## config.mk

```make
export PLATFORM = ihp-sg13g2
export DESIGN_NAME = c7bexc_ctrl_flat
export DESIGN_NICKNAME = d
export VERILOG_FILES = /design/src/rtl/c7bexc_ctrl_if.sv /design/src/rtl/c7bexc_ctrl.sv /design/src/flat_wrapper.sv
export SDC_FILE = /design/constraint.sdc
export NUM_CORES = 1
export LEC_CHECK = 0
export BUFFER_PORTS_ARGS = -buffer_cell sg13g2_buf_2
export CAP_MARGIN = 20
export CORE_UTILIZATION = 50
export CTS_BUF_LIST = sg13g2_buf_4 sg13g2_buf_8 sg13g2_buf_16
export DETAILED_ROUTE_END_ITERATION = 8
export PLACE_DENSITY = 0.89
export SLEW_MARGIN = 10
export SYNTH_ARGS = -nofsm -noshare
export SYNTH_HDL_FRONTEND = slang
export SYNTH_SLANG_ARGS = --single-unit
```

## constraint.sdc

```tcl
create_clock -name clk -period 2.6 [get_ports clk]
set_input_delay 0.26 -clock clk [delete_from_list [all_inputs] [get_ports clk]]
set_output_delay 0.26 -clock clk [all_outputs]
set_load 0.02 [all_outputs]
```

## src/rtl/c7bexc_ctrl_if.sv

```systemverilog
// Writeback-stage bus between the retiring instruction/CSR side and the
// exception commit controller, plus the redirect/flush outputs to the front end.
interface c7bexc_ctrl_if;
  logic        valid_w;
  logic [31:0] pc_w;
  logic        ale_w;
  logic        ine_w;
  logic        sys_w;
  logic        brk_w;
  logic        ertn_w;
  logic [31:0] badv_in_w;
  logic        csr_crmd_ie;
  logic        csr_timer_intr;
  logic [31:0] csr_eentry;
  logic [31:0] csr_era;
  logic        exu_ifu_except;
  logic [5:0]  ecl_csr_exccode_w;
  logic [31:0] ecl_csr_badv_w;
  logic [31:0] ifu_exu_pc_w;
  logic        ecl_csr_ertn_w;
  logic        redirect_valid;
  logic [31:0] redirect_pc;
  logic        flush;

  modport master (
    output valid_w, pc_w, ale_w, ine_w, sys_w, brk_w, ertn_w, badv_in_w,
           csr_crmd_ie, csr_timer_intr, csr_eentry, csr_era,
    input  exu_ifu_except, ecl_csr_exccode_w, ecl_csr_badv_w, ifu_exu_pc_w,
           ecl_csr_ertn_w, redirect_valid, redirect_pc, flush
  );

  modport slave (
    input  valid_w, pc_w, ale_w, ine_w, sys_w, brk_w, ertn_w, badv_in_w,
           csr_crmd_ie, csr_timer_intr, csr_eentry, csr_era,
    output exu_ifu_except, ecl_csr_exccode_w, ecl_csr_badv_w, ifu_exu_pc_w,
           ecl_csr_ertn_w, redirect_valid, redirect_pc, flush
  );
endinterface

```

## src/rtl/c7bexc_ctrl.sv

```systemverilog
// Writeback exception/interrupt commit controller: picks one commit event per
// instruction boundary, strobes the CSR block and redirects/flushes the front end.
module c7bexc_ctrl #(
  parameter int SYNC_STAGES = 2,
  parameter int DRAIN_CYC   = 2
) (
  input  logic             clk,
  input  logic             rst,
  input  logic             ext_intr,
  output logic             ext_intr_sync,
  c7bexc_ctrl_if.slave     bus
);

  localparam int CW = (DRAIN_CYC > 1) ? $clog2(DRAIN_CYC) : 1;

  typedef enum logic [0:0] {
    IDLE  = 1'b0,
    DRAIN = 1'b1
  } state_t;

  state_t              state_r;
  state_t              state_nxt_s;
  logic [CW-1:0]       cnt_r;
  logic [CW-1:0]       cnt_nxt_s;
  logic [SYNC_STAGES-1:0] sync_r;
  logic                redirect_valid_r;
  logic [31:0]         redirect_pc_r;

  logic                intr_pend_s;
  logic                except_s;
  logic                ertn_s;
  logic                ale_win_s;
  logic [5:0]          exccode_s;
  logic [31:0]         badv_s;
  logic                flush_s;
  logic                commit_s;

  // ext_intr synchronizer chain
  always_ff @(posedge clk) begin
    if (rst) begin
      sync_r <= '0;
    end else begin
      sync_r <= {sync_r[SYNC_STAGES-2:0], ext_intr};
    end
  end

  assign ext_intr_sync = sync_r[SYNC_STAGES-1];
  assign intr_pend_s   = bus.csr_crmd_ie & (bus.csr_timer_intr | ext_intr_sync);
  assign commit_s      = except_s | ertn_s;

  // state register, drain counter and registered redirect
  always_ff @(posedge clk) begin
    if (rst) begin
      state_r          <= IDLE;
      cnt_r            <= '0;
      redirect_valid_r <= 1'b0;
      redirect_pc_r    <= 32'h0000_0000;
    end else begin
      state_r          <= state_nxt_s;
      cnt_r            <= cnt_nxt_s;
      redirect_valid_r <= commit_s;
      if (commit_s) begin
        redirect_pc_r <= except_s ? bus.csr_eentry : bus.csr_era;
      end else begin
        redirect_pc_r <= redirect_pc_r;
      end
    end
  end

  // next-state and drain counter
  always_comb begin
    state_nxt_s = state_r;
    cnt_nxt_s   = cnt_r;
    case (state_r)
      IDLE: begin
        if (commit_s) begin
          state_nxt_s = DRAIN;
          cnt_nxt_s   = CW'(DRAIN_CYC - 1);
        end else begin
          state_nxt_s = IDLE;
        end
      end
      DRAIN: begin
        if (cnt_r == CW'(0)) begin
          state_nxt_s = IDLE;
        end else begin
          cnt_nxt_s = cnt_r - CW'(1);
        end
      end
      default: begin
        state_nxt_s = IDLE;
        cnt_nxt_s   = '0;
      end
    endcase
  end

  // commit arbitration; W inputs are ignored outside IDLE and under reset
  always_comb begin
    except_s  = 1'b0;
    ertn_s    = 1'b0;
    ale_win_s = 1'b0;
    exccode_s = 6'h00;
    if (!rst && (state_r == IDLE) && bus.valid_w) begin
      if (intr_pend_s) begin
        except_s  = 1'b1;
        exccode_s = 6'h00;
      end else if (bus.ine_w) begin
        except_s  = 1'b1;
        exccode_s = 6'h0D;
      end else if (bus.ale_w) begin
        except_s  = 1'b1;
        ale_win_s = 1'b1;
        exccode_s = 6'h09;
      end else if (bus.sys_w) begin
        except_s  = 1'b1;
        exccode_s = 6'h0B;
      end else if (bus.brk_w) begin
        except_s  = 1'b1;
        exccode_s = 6'h0C;
      end else if (bus.ertn_w) begin
        ertn_s = 1'b1;
      end else begin
        ertn_s = 1'b0;
      end
    end else begin
      except_s = 1'b0;
    end

    if (rst) begin
      badv_s  = 32'h0000_0000;
      flush_s = 1'b0;
    end else begin
      badv_s  = ale_win_s ? bus.badv_in_w : bus.pc_w;
      flush_s = except_s | ertn_s | (state_r == DRAIN);
    end
  end

  assign bus.exu_ifu_except    = except_s;
  assign bus.ecl_csr_exccode_w = exccode_s;
  assign bus.ecl_csr_badv_w    = badv_s;
  assign bus.ifu_exu_pc_w      = bus.pc_w;
  assign bus.ecl_csr_ertn_w    = ertn_s;
  assign bus.flush             = flush_s;
  assign bus.redirect_valid    = redirect_valid_r;
  assign bus.redirect_pc       = redirect_pc_r;

endmodule

```

## src/flat_wrapper.sv

```systemverilog
// flat-port wrapper written by rule: the top's interface ports become plain ports
module c7bexc_ctrl_flat 
#(
  parameter int SYNC_STAGES = 2,
  parameter int DRAIN_CYC   = 2
)
  (clk, rst, ext_intr, ext_intr_sync, bus_valid_w, bus_pc_w, bus_ale_w, bus_ine_w, bus_sys_w, bus_brk_w, bus_ertn_w, bus_badv_in_w, bus_csr_crmd_ie, bus_csr_timer_intr, bus_csr_eentry, bus_csr_era, bus_exu_ifu_except, bus_ecl_csr_exccode_w, bus_ecl_csr_badv_w, bus_ifu_exu_pc_w, bus_ecl_csr_ertn_w, bus_redirect_valid, bus_redirect_pc, bus_flush);
  c7bexc_ctrl_if bus_i ();
  input  logic clk;
  input  logic rst;
  input  logic ext_intr;
  output logic ext_intr_sync;
  input wire logic [$bits(bus_i.valid_w)-1:0] bus_valid_w;
  input wire logic [$bits(bus_i.pc_w)-1:0] bus_pc_w;
  input wire logic [$bits(bus_i.ale_w)-1:0] bus_ale_w;
  input wire logic [$bits(bus_i.ine_w)-1:0] bus_ine_w;
  input wire logic [$bits(bus_i.sys_w)-1:0] bus_sys_w;
  input wire logic [$bits(bus_i.brk_w)-1:0] bus_brk_w;
  input wire logic [$bits(bus_i.ertn_w)-1:0] bus_ertn_w;
  input wire logic [$bits(bus_i.badv_in_w)-1:0] bus_badv_in_w;
  input wire logic [$bits(bus_i.csr_crmd_ie)-1:0] bus_csr_crmd_ie;
  input wire logic [$bits(bus_i.csr_timer_intr)-1:0] bus_csr_timer_intr;
  input wire logic [$bits(bus_i.csr_eentry)-1:0] bus_csr_eentry;
  input wire logic [$bits(bus_i.csr_era)-1:0] bus_csr_era;
  output wire logic [$bits(bus_i.exu_ifu_except)-1:0] bus_exu_ifu_except;
  output wire logic [$bits(bus_i.ecl_csr_exccode_w)-1:0] bus_ecl_csr_exccode_w;
  output wire logic [$bits(bus_i.ecl_csr_badv_w)-1:0] bus_ecl_csr_badv_w;
  output wire logic [$bits(bus_i.ifu_exu_pc_w)-1:0] bus_ifu_exu_pc_w;
  output wire logic [$bits(bus_i.ecl_csr_ertn_w)-1:0] bus_ecl_csr_ertn_w;
  output wire logic [$bits(bus_i.redirect_valid)-1:0] bus_redirect_valid;
  output wire logic [$bits(bus_i.redirect_pc)-1:0] bus_redirect_pc;
  output wire logic [$bits(bus_i.flush)-1:0] bus_flush;
  assign bus_i.valid_w = bus_valid_w;
  assign bus_i.pc_w = bus_pc_w;
  assign bus_i.ale_w = bus_ale_w;
  assign bus_i.ine_w = bus_ine_w;
  assign bus_i.sys_w = bus_sys_w;
  assign bus_i.brk_w = bus_brk_w;
  assign bus_i.ertn_w = bus_ertn_w;
  assign bus_i.badv_in_w = bus_badv_in_w;
  assign bus_i.csr_crmd_ie = bus_csr_crmd_ie;
  assign bus_i.csr_timer_intr = bus_csr_timer_intr;
  assign bus_i.csr_eentry = bus_csr_eentry;
  assign bus_i.csr_era = bus_csr_era;
  assign bus_exu_ifu_except = bus_i.exu_ifu_except;
  assign bus_ecl_csr_exccode_w = bus_i.ecl_csr_exccode_w;
  assign bus_ecl_csr_badv_w = bus_i.ecl_csr_badv_w;
  assign bus_ifu_exu_pc_w = bus_i.ifu_exu_pc_w;
  assign bus_ecl_csr_ertn_w = bus_i.ecl_csr_ertn_w;
  assign bus_redirect_valid = bus_i.redirect_valid;
  assign bus_redirect_pc = bus_i.redirect_pc;
  assign bus_flush = bus_i.flush;
  c7bexc_ctrl #(.SYNC_STAGES(SYNC_STAGES), .DRAIN_CYC(DRAIN_CYC)) u_core (.clk(clk), .rst(rst), .ext_intr(ext_intr), .ext_intr_sync(ext_intr_sync), .bus(bus_i));
endmodule
```

=== After elaboration in Yosys (flattened, before gate mapping) ===
Cells that the tools add are included.
W data, S select, Z words.

* Add/subtract/negate cells: 1
* $mul: 0
* Div/mod/pow operators: 0
* $lt $le $gt $ge: 0
* Equality and inequality tests: 1
* Shifts and indexed selects: 0
* Multiplexer cells: 33
* Bitwise gates (word level): 5
* Reductions and logical operators: 3

{| class="wikitable"
|+ Operators with widths
! kind !! count
|-
| $mux W32 || 3
|-
| $mux W6 || 5
|-
| $mux W1 || 22
|-
| $mux W4 || 1
|-
| $pmux W1 S2 || 2
|-
| $or A1 B1 Y1 || 3
|-
| $logic_and A1 B1 Y1 || 2
|-
| $ne A2 B2 Y1 const B || 1
|-
| $and A1 B1 Y1 || 1
|-
| $logic_not A1 Y1 || 1
|-
| $not A1 Y1 || 1
|-
| $sub A1 B1 Y1 const B || 1
|}

* Flip-flop bits (word level): 37
* Latch bits: 0
* Memory bits (writable): 0
* ROM bits: 0
* Logic and storage cells: 48
* Memories: 0

=== Logic depth before layout (Yosys ltp) ===
Gate-level depths: netlist of run 1.

* Word-level depth: 10
* Mapped depth: 8
* Gate-level depth less buffers: 4

=== Worst setup path before layout of run 1 ===
No wires, ideal clock.

* Kind: input-to-output
* Start point: in rst
* End point: out bus_ecl_csr_badv_w[10]
* Arrival time: 1.005 ns
* Path slack: 1.335 ns
* Cell stages on the path: 8
* Buffers on the path: 4
* Path through: buf_4 > nor2_2 > buf_8 > and4_1 > buf_8 > buf_8 > nand2_1 > a21oi_1

* Longest elaborated chain between the ends: 6

{| class="wikitable"
|+ Ends and longest elaborated chain
! item !! line !! source
|-
| start, declared || flat_wrapper.sv:10 || <nowiki>input logic rst;</nowiki>
|-
| $logic_not A1 Y1 || c7bexc_ctrl.sv:103 || <nowiki>if (!rst && (state_r == IDLE) && bus.valid_w) begin</nowiki>
|-
| $logic_and A1 B1 Y1 (2 in series) || c7bexc_ctrl.sv:103 ||
|-
| $mux W1 || c7bexc_ctrl.sv:103 ||
|-
| $mux W32 || c7bexc_ctrl.sv:133 || <nowiki>badv_s = ale_win_s ? bus.badv_in_w : bus.pc_w;</nowiki>
|-
| $mux W32 (*) || c7bexc_ctrl.sv:129 || <nowiki>if (rst) begin</nowiki>
|-
| end, declared || flat_wrapper.sv:27 || <nowiki>output wire logic [$bits(bus_i.ecl_csr_badv_w)-1:0] bus_ecl_csr_badv_w;</nowiki>
|}

Every way passes the cells marked *; elsewhere a longest branch is shown, timed or not.

=== Worst setup path after layout of run 1 ===
* Start point: reg u_core.sync_r[1]
* End point: out bus_ecl_csr_badv_w[9]

* Longest elaborated chain between the ends: 6

{| class="wikitable"
|+ Ends and longest elaborated chain
! item !! line !! source
|-
| start, declared || c7bexc_ctrl.sv:25 || <nowiki>logic [SYNC_STAGES-1:0] sync_r;</nowiki>
|-
| start signal, assigned || c7bexc_ctrl.sv:43 || <nowiki>sync_r <= {sync_r[SYNC_STAGES-2:0], ext_intr};</nowiki>
|-
| $or A1 B1 Y1 || c7bexc_ctrl.sv:48 || <nowiki>assign intr_pend_s = bus.csr_crmd_ie & (bus.csr_timer_intr | ext_intr_sync);</nowiki>
|-
| $and A1 B1 Y1 || c7bexc_ctrl.sv:48 ||
|-
| $mux W1 || c7bexc_ctrl.sv:104 || <nowiki>if (intr_pend_s) begin</nowiki>
|-
| $mux W1 || c7bexc_ctrl.sv:103 ||
|-
| $mux W32 || c7bexc_ctrl.sv:133 ||
|-
| $mux W32 || c7bexc_ctrl.sv:129 ||
|}

No other way between the ends.

==> metrics.md, run 1 <==
| Metric | Value |
|---|---|
| Layout Nets | `852` |
| Max-fanout violation count | `0` |
| Crit path max fanout | `8` |
| Via count | `3945` |
| Outcome | `completed` |
| Routed Antenna Nets | `0` |
| Slowest library cell on the worst path | `and4_1` |
| Metal2 Wirelength | `9.09 mm` |
| Clk_skew | `~0.0067 ns` |
| RD Place Congestion | `0.580` |
| Non-filler instance count after layout | `714` |
| First-pass GRT wire length | `27.4 mm` |
| Post-CTS Setup Bufs | `0` |
| Area of the multi-input gates | `3370 µm²` |
| Leak | `between 200 and 300 nW` |
| Post-synth top cells | `nand2_1, buf_1, a21oi_1, dfrbpq_1, and4_1` |
| Total CTS buffers | `9` |
| Clock Tree Buf Depth | `2` |
| CTS tree | `built` |
| Initial core utilization | `0.513` |
| H-tree levels | `3` |
| Critical path arrival | `1.56 ns` |
| Post-Syn Area | `roughly 6300 µm²` |
| Clock Sinks | `37` |
| Worst-Skew Late Latency | `0.23 ns` |
| Final Hold Viols | `0` |
| Max-Cap Viols | `0` |
| CTS Root Cell | `buf_4` |
| Fmax | `550 MHz` |
| Post-layout min period | `1.82 ns` |
| Crit path largest cell delay | `around 0.29 ns` |
| Chip Height | `approximately 150 µm` |
| CP Capture Type | `output pin` |
| Post-CTS Hold Buffers | `0` |
| Register area | `between 1500 and 2000 µm²` |
| Buf+Inv Stages, Crit Path | `3` |
| Worst vdd ir | `about 5.8 mV` |
| Fin. max-slew vios | `0` |
| Count leader, synth | `nand2_1` |
| DR DRC count | `0` |
| Yosys top cell by area | `dfrbpq_1` |
| Power per Cell Area | `roughly 170 nW/µm²` |
| Crit-path cells | `o21ai_1, and4_1, buf_1, buf_1, nand2_1, a21oi_1, buf_2` |
| I/O pins | `246` |
| Delay-heaviest family, CP | `buffers and inverters` |
| Least-Margin Pin Slew | `0.309 ns` |
| Synth-to-Final Area Change | `32.3%` |
| CP startpoint kind | `register` |
| Yosys top cell area share | `0.288` |
| HPWL after detailed placement | `16.2 mm` |
| Setup TNS | `0 ns` |
| N_diodes | `0` |
| Rows | `29` |
| DRT Wirelength | `18.7 mm` |
| Vias in the first global route | `~3900` |
| Die area | `about 22000 µm²` |
| CP required | `~2.3 ns` |
| Slew HR | `0.877` |
| Routed wl Metal3 | `9.09 mm` |
| Tap cells | `0` |
| Placed insts | `between 700 and 800` |
| RSZ-0062 raised after global routing | `no` |
| Final setup fails | `0` |
| Initial antenna violation count | `0` |
| DR pass1 iterations | `4` |
| Final Cell Area | `8320 µm²` |
| Core Footprint | `12300 µm²` |
| DR vias/cell | `5.53` |
| Die Width | `147 µm` |
| Post-Syn Instances | `442` |
| Layout cell share with drive strength beyond 1 | `0.401` |
| Largest cells by area after synthesis | `dfrbpq_1, nand2_1, mux2_1, and4_1, a21oi_2` |
| Yosys warns | `1` |
| Cell variety after synth | `27` |
| Post-DR wirelength/cell | `26.2 µm` |
| Total GRT Usage | `0.112` |
| Top FF cell, synth | `dfrbpq_1` |
| Pin count of the biggest net entering global routing | `9` |
| Fillers | `658` |
| Gr ovfl total | `0` |
| Fin crit share | `0.699` |
| Sequential-to-total area share from yosys stat | `0.288` |
| CP most frequent cell | `buf_1` |
| Mean area per synthesized cell | `14.2 µm²` |
| Setup CP Type | `register to output pin` |
| Metal4 wire len | `~520 µm` |
| Initial DRC count | `~240` |
| Port Buffers | `243` |
| Synth Register Bits | `37` |
| Clk slew on worst S/H paths | `0.04 ns` |
| Hold Path Class | `input pin to register` |
| # resized after CTS | `0` |
| Placed Area | `8180 µm²` |
final cells by class:
cell class / instances / area share
clock buffers: 9 / 0.0157
flip-flops and latches: 37 / 0.218
multi-input cells: 313 / 0.405
tie cells: 39 / 0.0340
repair buffers: 308 / 0.322
inverters: 5 / 0.00349
clock inverters: 3 / 0.00196
path summary, 6_finish.rpt:
path / start / end / slack [ns] / cells past startpoint
worst max-delay path: u_core.sync_r[1] / bus_ecl_csr_badv_w[9] / 0.78 / 7
worst min-delay path: ext_intr / u_core.sync_r[0] / 0.20 / 2
worst max register to register: u_core.sync_r[1] / u_core.bus.redirect_pc[30] / 1.02 / 7
worst min register to register: u_core.sync_r[0] / u_core.sync_r[1] / 0.27 / 1
layout by cell type (no fill, tap or decap), types with 32 or more instances in the layout:
cell type / synthesis / routed
a21oi_1: 38 / 38
mux2_1: 32 / 32
buf_2: 10 / 244
nand2_1: 98 / 98
nand3_1: 33 / 33
a22oi_1: 32 / 32
and4_1: 34 / 34
buf_1: 51 / 64
dfrbpq_1: 37 / 37
tiehi: 1 / 37
registers in the layout (all words and copies together), names as in the netlist:
register and cells:
u_core.bus.redirect_pc 32, u_core.bus.redirect_valid 1, u_core.cnt_r 1, u_core.state_r 1
u_core.sync_r 2
per-layer routing:
metal,part of all wire,up-vias,global-route usage
Metal2,0.49,1769,0.273
Metal4,0.028,0,0.00192
Metal1,-,2059,-
Metal3,0.49,117,0.182
Metal5,0,-,0
per-stage QoR:
step / setup slack (ns) / utilization / total power, mW / hold slack [ns]
floorplan: 1.33 / - / 1.03 / 0.246
CTS: 0.800 / 0.679 / 1.43 / 0.193
detailed placement: 0.879 / 0.667 / 1.17 / 0.255
finish: 0.781 / 0.679 / 1.43 / 0.200
global route: 0.623 / 0.679 / 1.49 / 0.183
global placement: 0.938 / 0.667 / 1.16 / 0.251
logic make-up (layout without fill, tap and decap cells):
logic type,Yosys count,count (layout),synth area share
other,2,39,0.00231
buffers and inverters,90,325,0.173
AOI/OAI and AO/OA,101,101,0.180
muxes,32,32,0.0923
DFF,37,37,0.288
and+or+nand+nor,180,180,0.264
report_power, final:
group / internal (mW) / total [mW] / switching [mW]
clock: 0.130 / 0.263 / 0.133
combinational: 0.152 / 0.348 / 0.196
sequential: 0.802 / 0.815 / 0.0130
total: 1.08 / 1.43 / 0.342
No activity file was read; power rests on OpenSTA's default activity.
==> inputs of run 2 (changes only) <==
--- a/config.mk
+++ b/config.mk
@@ -7,10 +7,10 @@
 export LEC_CHECK = 0
 export BUFFER_PORTS_ARGS = -buffer_cell sg13g2_buf_2
 export CAP_MARGIN = 20
-export CORE_UTILIZATION = 50
+export CORE_UTILIZATION = 46
 export CTS_BUF_LIST = sg13g2_buf_4 sg13g2_buf_8 sg13g2_buf_16
 export DETAILED_ROUTE_END_ITERATION = 8
-export PLACE_DENSITY = 0.89
+export PLACE_DENSITY = 0.83
 export SLEW_MARGIN = 10
 export SYNTH_ARGS = -nofsm -noshare
 export SYNTH_HDL_FRONTEND = slang
==> constraint.sdc (replaced) <==
create_clock -name clk -period 1.7 [get_ports clk]
set_input_delay 0.17 -clock clk [delete_from_list [all_inputs] [get_ports clk]]
set_output_delay 0.17 -clock clk [all_outputs]
set_load 0.02 [all_outputs]
==> metrics.md, run 2 (synthesis gave the netlist of run 1 again) <==
| Metric | Value |
|---|---|
| Post-DR wirelength/cell | `26.6 µm (+1.8%)` |
| Worst vdd ir | `4.33 mV (-25%)` |
| Setup CP Type | `register to output pin` |
| Fin crit share | `0.888` |
| CP required | `1.53 ns (-0.81 ns)` |
| Largest register FFs | `32 (unchanged)` |
| Max-Cap Viols | `0 (unchanged)` |
| CP Capture Type | `output pin` |
| Fin. max-slew vios | `0 (unchanged)` |
| Rows | `30 (+3.4%)` |
| Slew HR | `0.896 (+0.0191)` |
| Crit path max fanout | `7 (-1)` |
| Gr ovfl total | `0 (unchanged)` |
| Core Util, Final | `0.643 (-0.0359)` |
| DR vias/cell | `5.45 (-1.3%)` |
| DR DRC count | `0 (unchanged)` |
| Final setup fails | `0 (unchanged)` |
| Final Hold Viols | `0 (unchanged)` |
| Metal2 Wirelength | `9.22 mm (+1.4%)` |
| CTS Root Cell | `buf_4` |
| Commonest non-fill, non-tap cell in the layout | `buf_2` |
| Routed wl Metal3 | `9.63 mm (+6.0%)` |
| Fmax | `662 MHz` |
| Placed Area | `8350 µm² (+2.1%)` |
| Final Cell Area | `8500 µm² (+2.2%)` |
| CTS tree | `built` |
| HPWL after detailed placement | `16.8 mm (+3.6%)` |
| Initial antenna violation count | `0 (unchanged)` |
| Dpl ws | `0.260 ns (-0.619 ns)` |
| Max-fanout violation count | `0 (unchanged)` |
| RD Place Congestion | `0.667 (+15%)` |
| Via count | `3942 (-0.076%)` |
| Clock Tree Buf Depth | `2 (unchanged)` |
| Hold Path Class | `input pin to register` |
| HP Start | `ext_intr` |
| Power Total | `2.20 mW (+54%)` |
| I/O pins | `246 (unchanged)` |
| Fillers | `737 (+12%)` |
| Most frequent cells in the layout | `buf_2, nand2_1, buf_1` |
| Die Width | `152 µm (+3.2%)` |
| Initial core utilization | `0.475 (-0.0375)` |
| Post-layout min period | `1.51 ns` |
| First-pass GRT wire length | `28.6 mm (+4.0%)` |
| Post-CTS Hold Buffers | `0 (unchanged)` |
| H-tree levels | `3 (unchanged)` |
| Tap cells | `0 (unchanged)` |
| Critical path arrival | `1.34 ns (-0.22 ns)` |
| Routed Antenna Nets | `0 (unchanged)` |
| Pin count of the biggest net entering global routing | `9 (unchanged)` |
| Synth-to-Final Area Change | `35.2%` |
| Core Footprint | `13200 µm² (+7.9%)` |
| Outcome | `completed` |
| Power per Cell Area | `258 nW/µm² (+51%)` |
| RR Startpoint | `u_core.sync_r[1]` |
| Layout cell share with drive strength beyond 1 | `0.412 (+0.0116)` |
| Setup TNS | `0 ns (unchanged)` |
| DRT Wirelength | `19.3 mm (+3.0%)` |
| Least-Margin Pin Slew | `0.262 ns (-0.0478 ns)` |
| Uppermost layer routed | `Metal4` |
| Port Buffers | `243 (unchanged)` |
| Layout Nets | `861 (+1.1%)` |
| Initial DRC count | `212 (-11%)` |
| Leak | `343 nW (+18%)` |
| Die area | `23100 µm² (+6.6%)` |
| CP startpoint kind | `register` |
| Clk slew on worst S/H paths | `0.04 ns (about the same)` |
| RSZ-0062 raised after global routing | `no` |
| Chip Height | `152 µm (+3.2%)` |
| Clock Sinks | `37 (unchanged)` |
| Clk_skew | `0.00528 ns (-0.00142 ns)` |
| N_diodes | `0 (unchanged)` |
| Beginning of the critical path | `u_core.sync_r[1]` |
| Total GRT Usage | `0.108 (-0.00322)` |
| Total CTS buffers | `9 (unchanged)` |
| Vias in the first global route | `3953 (+2.4%)` |
| Metal4 wire len | `411 µm (-21%)` |
| Setup ws final | `0.190 ns (-0.592 ns)` |
| Worst-Skew Late Latency | `0.23 ns (about the same)` |
| DR pass1 iterations | `4 (unchanged)` |
## run 2: layout make-up
class,count,area (µm²),share of cell area
Clock buffer,9,131,0.0154
Inverter,5,29.0,0.00341
Timing Repair Buffer,317,2860,0.336
Multi-Input combinational cell,313,3370,0.397
Sequential cell,37,1810,0.213
Clock inverter,3,16.3,0.00192
Tie cell,39,283,0.0333
## run 2: per-stage QoR
step / hold WS, ns / instances
CTS: 0.0865 / 722
global route: 0.0664 / 723
detailed placement: 0.257 / 710
global placement: 0.253 / 710
floorplan: 0.246 / 479
finish: 0.0942 / 723
## run 2: worst max-delay path: stages (launching register included)
cell and delay [ns]:
dfrbpq_1 0.18, o21ai_1 0.15, and4_2 0.26, buf_2 0.13, buf_1 0.12, nand2_1 0.07
a21oi_1 0.09, buf_2 0.13
## run 2: timing repair
action / in CTS / in global routing
setup endpoints to repair: 0 / 11
gates resized for setup: 0 / 1
setup buffers: 0 / 1
## run 2: worst paths after layout
path / to / slack (ns) / cells past startpoint
worst max-delay path: bus_ecl_csr_badv_w[12] / 0.19 / 7
worst min-delay path: u_core.sync_r[0] / 0.09 / 2
worst max register to register: u_core.bus.redirect_pc[14] / 0.29 / 7
worst min register to register: u_core.sync_r[1] / 0.27 / 1
## run 2: per-layer routing
layer / GRT usage / up-vias
Metal2: 0.255 / 1768
Metal1: - / 2077
Metal3: 0.187 / 97
Metal5: 0 / -
Metal4: 0 / 0
## run 2: power breakdown
group	internal [mW]	switching, mW
Sequential	1.23	0.0206
Combinational	0.240	0.305
Clock	0.199	0.205
Total	1.67	0.530
==> inputs of run 3 (changes only) <==
--- a/config.mk
+++ b/config.mk
@@ -11,6 +11,7 @@
 export CTS_BUF_LIST = sg13g2_buf_4 sg13g2_buf_8 sg13g2_buf_16
 export DETAILED_ROUTE_END_ITERATION = 8
 export PLACE_DENSITY = 0.83
+export SETUP_SLACK_MARGIN = 0.3
 export SLEW_MARGIN = 10
 export SYNTH_ARGS = -nofsm -noshare
 export SYNTH_HDL_FRONTEND = slang
==> metrics.md, run 3 (synthesis gave the netlist of run 1 again) <==
| Metric | Value |
|---|---|
| Power Total | `2.28 mW (+3.6%)` |
| Total GRT Usage | `0.111 (+0.00298)` |
| R2r worst-path depth | `10 (+3)` |
| Commonest non-fill, non-tap cell in the layout | `buf_2` |
| Clock Sinks | `37 (unchanged)` |
| Via count | `4194 (+6.4%)` |
| N_diodes | `0 (unchanged)` |
| Core Util, Final | `0.695 (+0.0524)` |
| Post-CTS Hold Buffers | `0 (unchanged)` |
| Chip Height | `152 µm (unchanged)` |
| Routed Antenna Nets | `0 (unchanged)` |
| Pin count of the biggest net entering global routing | `9 (unchanged)` |
| DR vias/cell | `5.71 (+4.7%)` |
| Slowest library cell on the worst path | `dfrbpq_1` |
| Most frequent cells in the layout | `buf_2, nand2_1, buf_1` |
| Post-DR wirelength/cell | `28.9 µm (+8.5%)` |
| Layout cell share with drive strength beyond 1 | `0.480 (+0.0681)` |
| Die area | `23100 µm² (unchanged)` |
| Crit-path cells | `o21ai_1, nand4_1, buf_2, buf_1, nand2_1, a21oi_1, buf_2` |
| Final Hold Viols | `0 (unchanged)` |
| Hold Path Class | `input pin to register` |
| Max-Cap Viols | `0 (unchanged)` |
| CP startpoint kind | `register` |
| Crit path max fanout | `6 (-1)` |
| DRT Wirelength | `21.2 mm (+10%)` |
| Least-Margin Pin Slew | `0.256 ns (-0.00607 ns)` |
| Setup TNS | `0 ns (unchanged)` |
| Largest register FFs | `32 (unchanged)` |
| RSZ-0062 raised after global routing | `yes` |
| Die Width | `152 µm (unchanged)` |
| Clock Tree Buf Depth | `2 (unchanged)` |
| CP most frequent cell | `buf_2` |
| Total CTS buffers | `9 (unchanged)` |
| Gr ovfl total | `0 (unchanged)` |
| Port Buffers | `243 (unchanged)` |
| HP Start | `ext_intr` |
| Non-filler instance count after layout | `735 (+1.7%)` |
| Fin crit share | `0.875 (-0.0137)` |
| CP Capture Type | `output pin` |
| Slew HR | `0.898 (+0.00242)` |
| Rows | `30 (unchanged)` |
| Initial DRC count | `302 (+42%)` |
| Fmax | `672 MHz (+1.6%)` |
| H-tree levels | `3 (unchanged)` |
| Tap cells | `0 (unchanged)` |
| Fin. max-slew vios | `0 (unchanged)` |
| CTS Root Cell | `buf_4` |
| Worst path depth | `7 (unchanged)` |
| Vias in the first global route | `4017 (+1.6%)` |
| DR pass1 iterations | `4 (unchanged)` |
| Worst Hold Depth | `2 (unchanged)` |
| CTS tree | `built` |
| Fillers | `653 (-11%)` |
| I/O pins | `246 (unchanged)` |
| Setup CP Type | `register to output pin` |
| Layout Nets | `873 (+1.4%)` |
| Synth-to-Final Area Change | `46.2%` |
| Worst vdd ir | `3.58 mV (-17%)` |
| Post-layout min period | `1.49 ns (-0.0233 ns)` |
| Initial antenna violation count | `0 (unchanged)` |
| Worst-Skew Late Latency | `0.23 ns (about the same)` |
| CP required | `1.53 ns (about the same)` |
| First-pass GRT wire length | `29.3 mm (+2.7%)` |
| Beginning of the critical path | `u_core.sync_r[1]` |
| RD Place Congestion | `0.667 (unchanged)` |
| Core Footprint | `13200 µm² (unchanged)` |
| RR Startpoint | `u_core.sync_r[1]` |
| Placed insts | `710 (unchanged)` |
| Delay-heaviest family, CP | `buffers and inverters` |
| HPWL after detailed placement | `16.8 mm (unchanged)` |
| Outcome | `completed` |
| Initial core utilization | `0.475 (unchanged)` |
| Leak | `328 nW (-4.6%)` |
| Final setup fails | `0 (unchanged)` |
| Power per Cell Area | `247 nW/µm² (-4.2%)` |
| Clk slew on worst S/H paths | `0.04 ns (about the same)` |
| Max-fanout violation count | `0 (unchanged)` |
| Buf+Inv Stages, Crit Path | `3 (unchanged)` |
| DR DRC count | `0 (unchanged)` |
| Critical path arrival | `1.32 ns (-0.02 ns)` |
| Crit path largest cell delay | `0.18 ns (-0.08 ns)` |
| Clk_skew | `0.00502 ns (-0.000261 ns)` |
## run 3: metal layers
metal / GRT usage / routed length [µm]
Metal5: 0 / 0
Metal4: 0 / 1010
Metal3: 0.190 / 10100
Metal2: 0.264 / 10200
## run 3: worst paths after layout
path                                     to  slack, ns
hold reg to reg            u_core.sync_r[1]       0.27
setup / recovery     bus_ecl_csr_badv_w[21]       0.21
hold / removal             u_core.sync_r[0]       0.09
setup reg to reg  u_core.bus.redirect_pc[4]       0.33
## run 3: cell type report
cell class                 count  area [µm²]  area share
multi-input combinational    313        3550       0.386
timing repair buffer         329        3380       0.367
sequential                    37        1810       0.197
tie                           39         283      0.0308
clock buffer                   9         131      0.0142
inverter                       5        29.0     0.00316
clock inverter                 3        16.3     0.00178
## run 3: repair_timing
action | CTS | global route
resized for setup | 20 | 63
setup endpoints to repair | 34 | 63
setup buffers | 9 | 4
pin swaps | 5 | 29
## run 3: where the power goes
group	switching, mW	internal, mW
clock	0.207	0.199
combinational	0.334	0.287
sequential	0.0209	1.23
total	0.561	1.71
## run 3: metrics by stage
stage | instance area (µm²) | setup slack (ns) | hold WS, ns
floorplan | 6560 | 0.582 | 0.246
global placement | 8350 | 0.303 | 0.253
detailed placement | 8350 | 0.260 | 0.257
CTS | 8680 | 0.290 | 0.0865
global route | 9200 | 0.119 | 0.0664
finish | 9200 | 0.213 | 0.0932
## run 3: worst register-to-register path, stage by stage, from the launching register on
cell and delay [ns]:
dfrbpq_1 0.18, o21ai_1 0.17, buf_1 0.12, buf_1 0.07, and2_2 0.13, buf_2 0.09, buf_8 0.08, buf_4 0.11
buf_8 0.08, mux2_1 0.16, a21oi_2 0.06
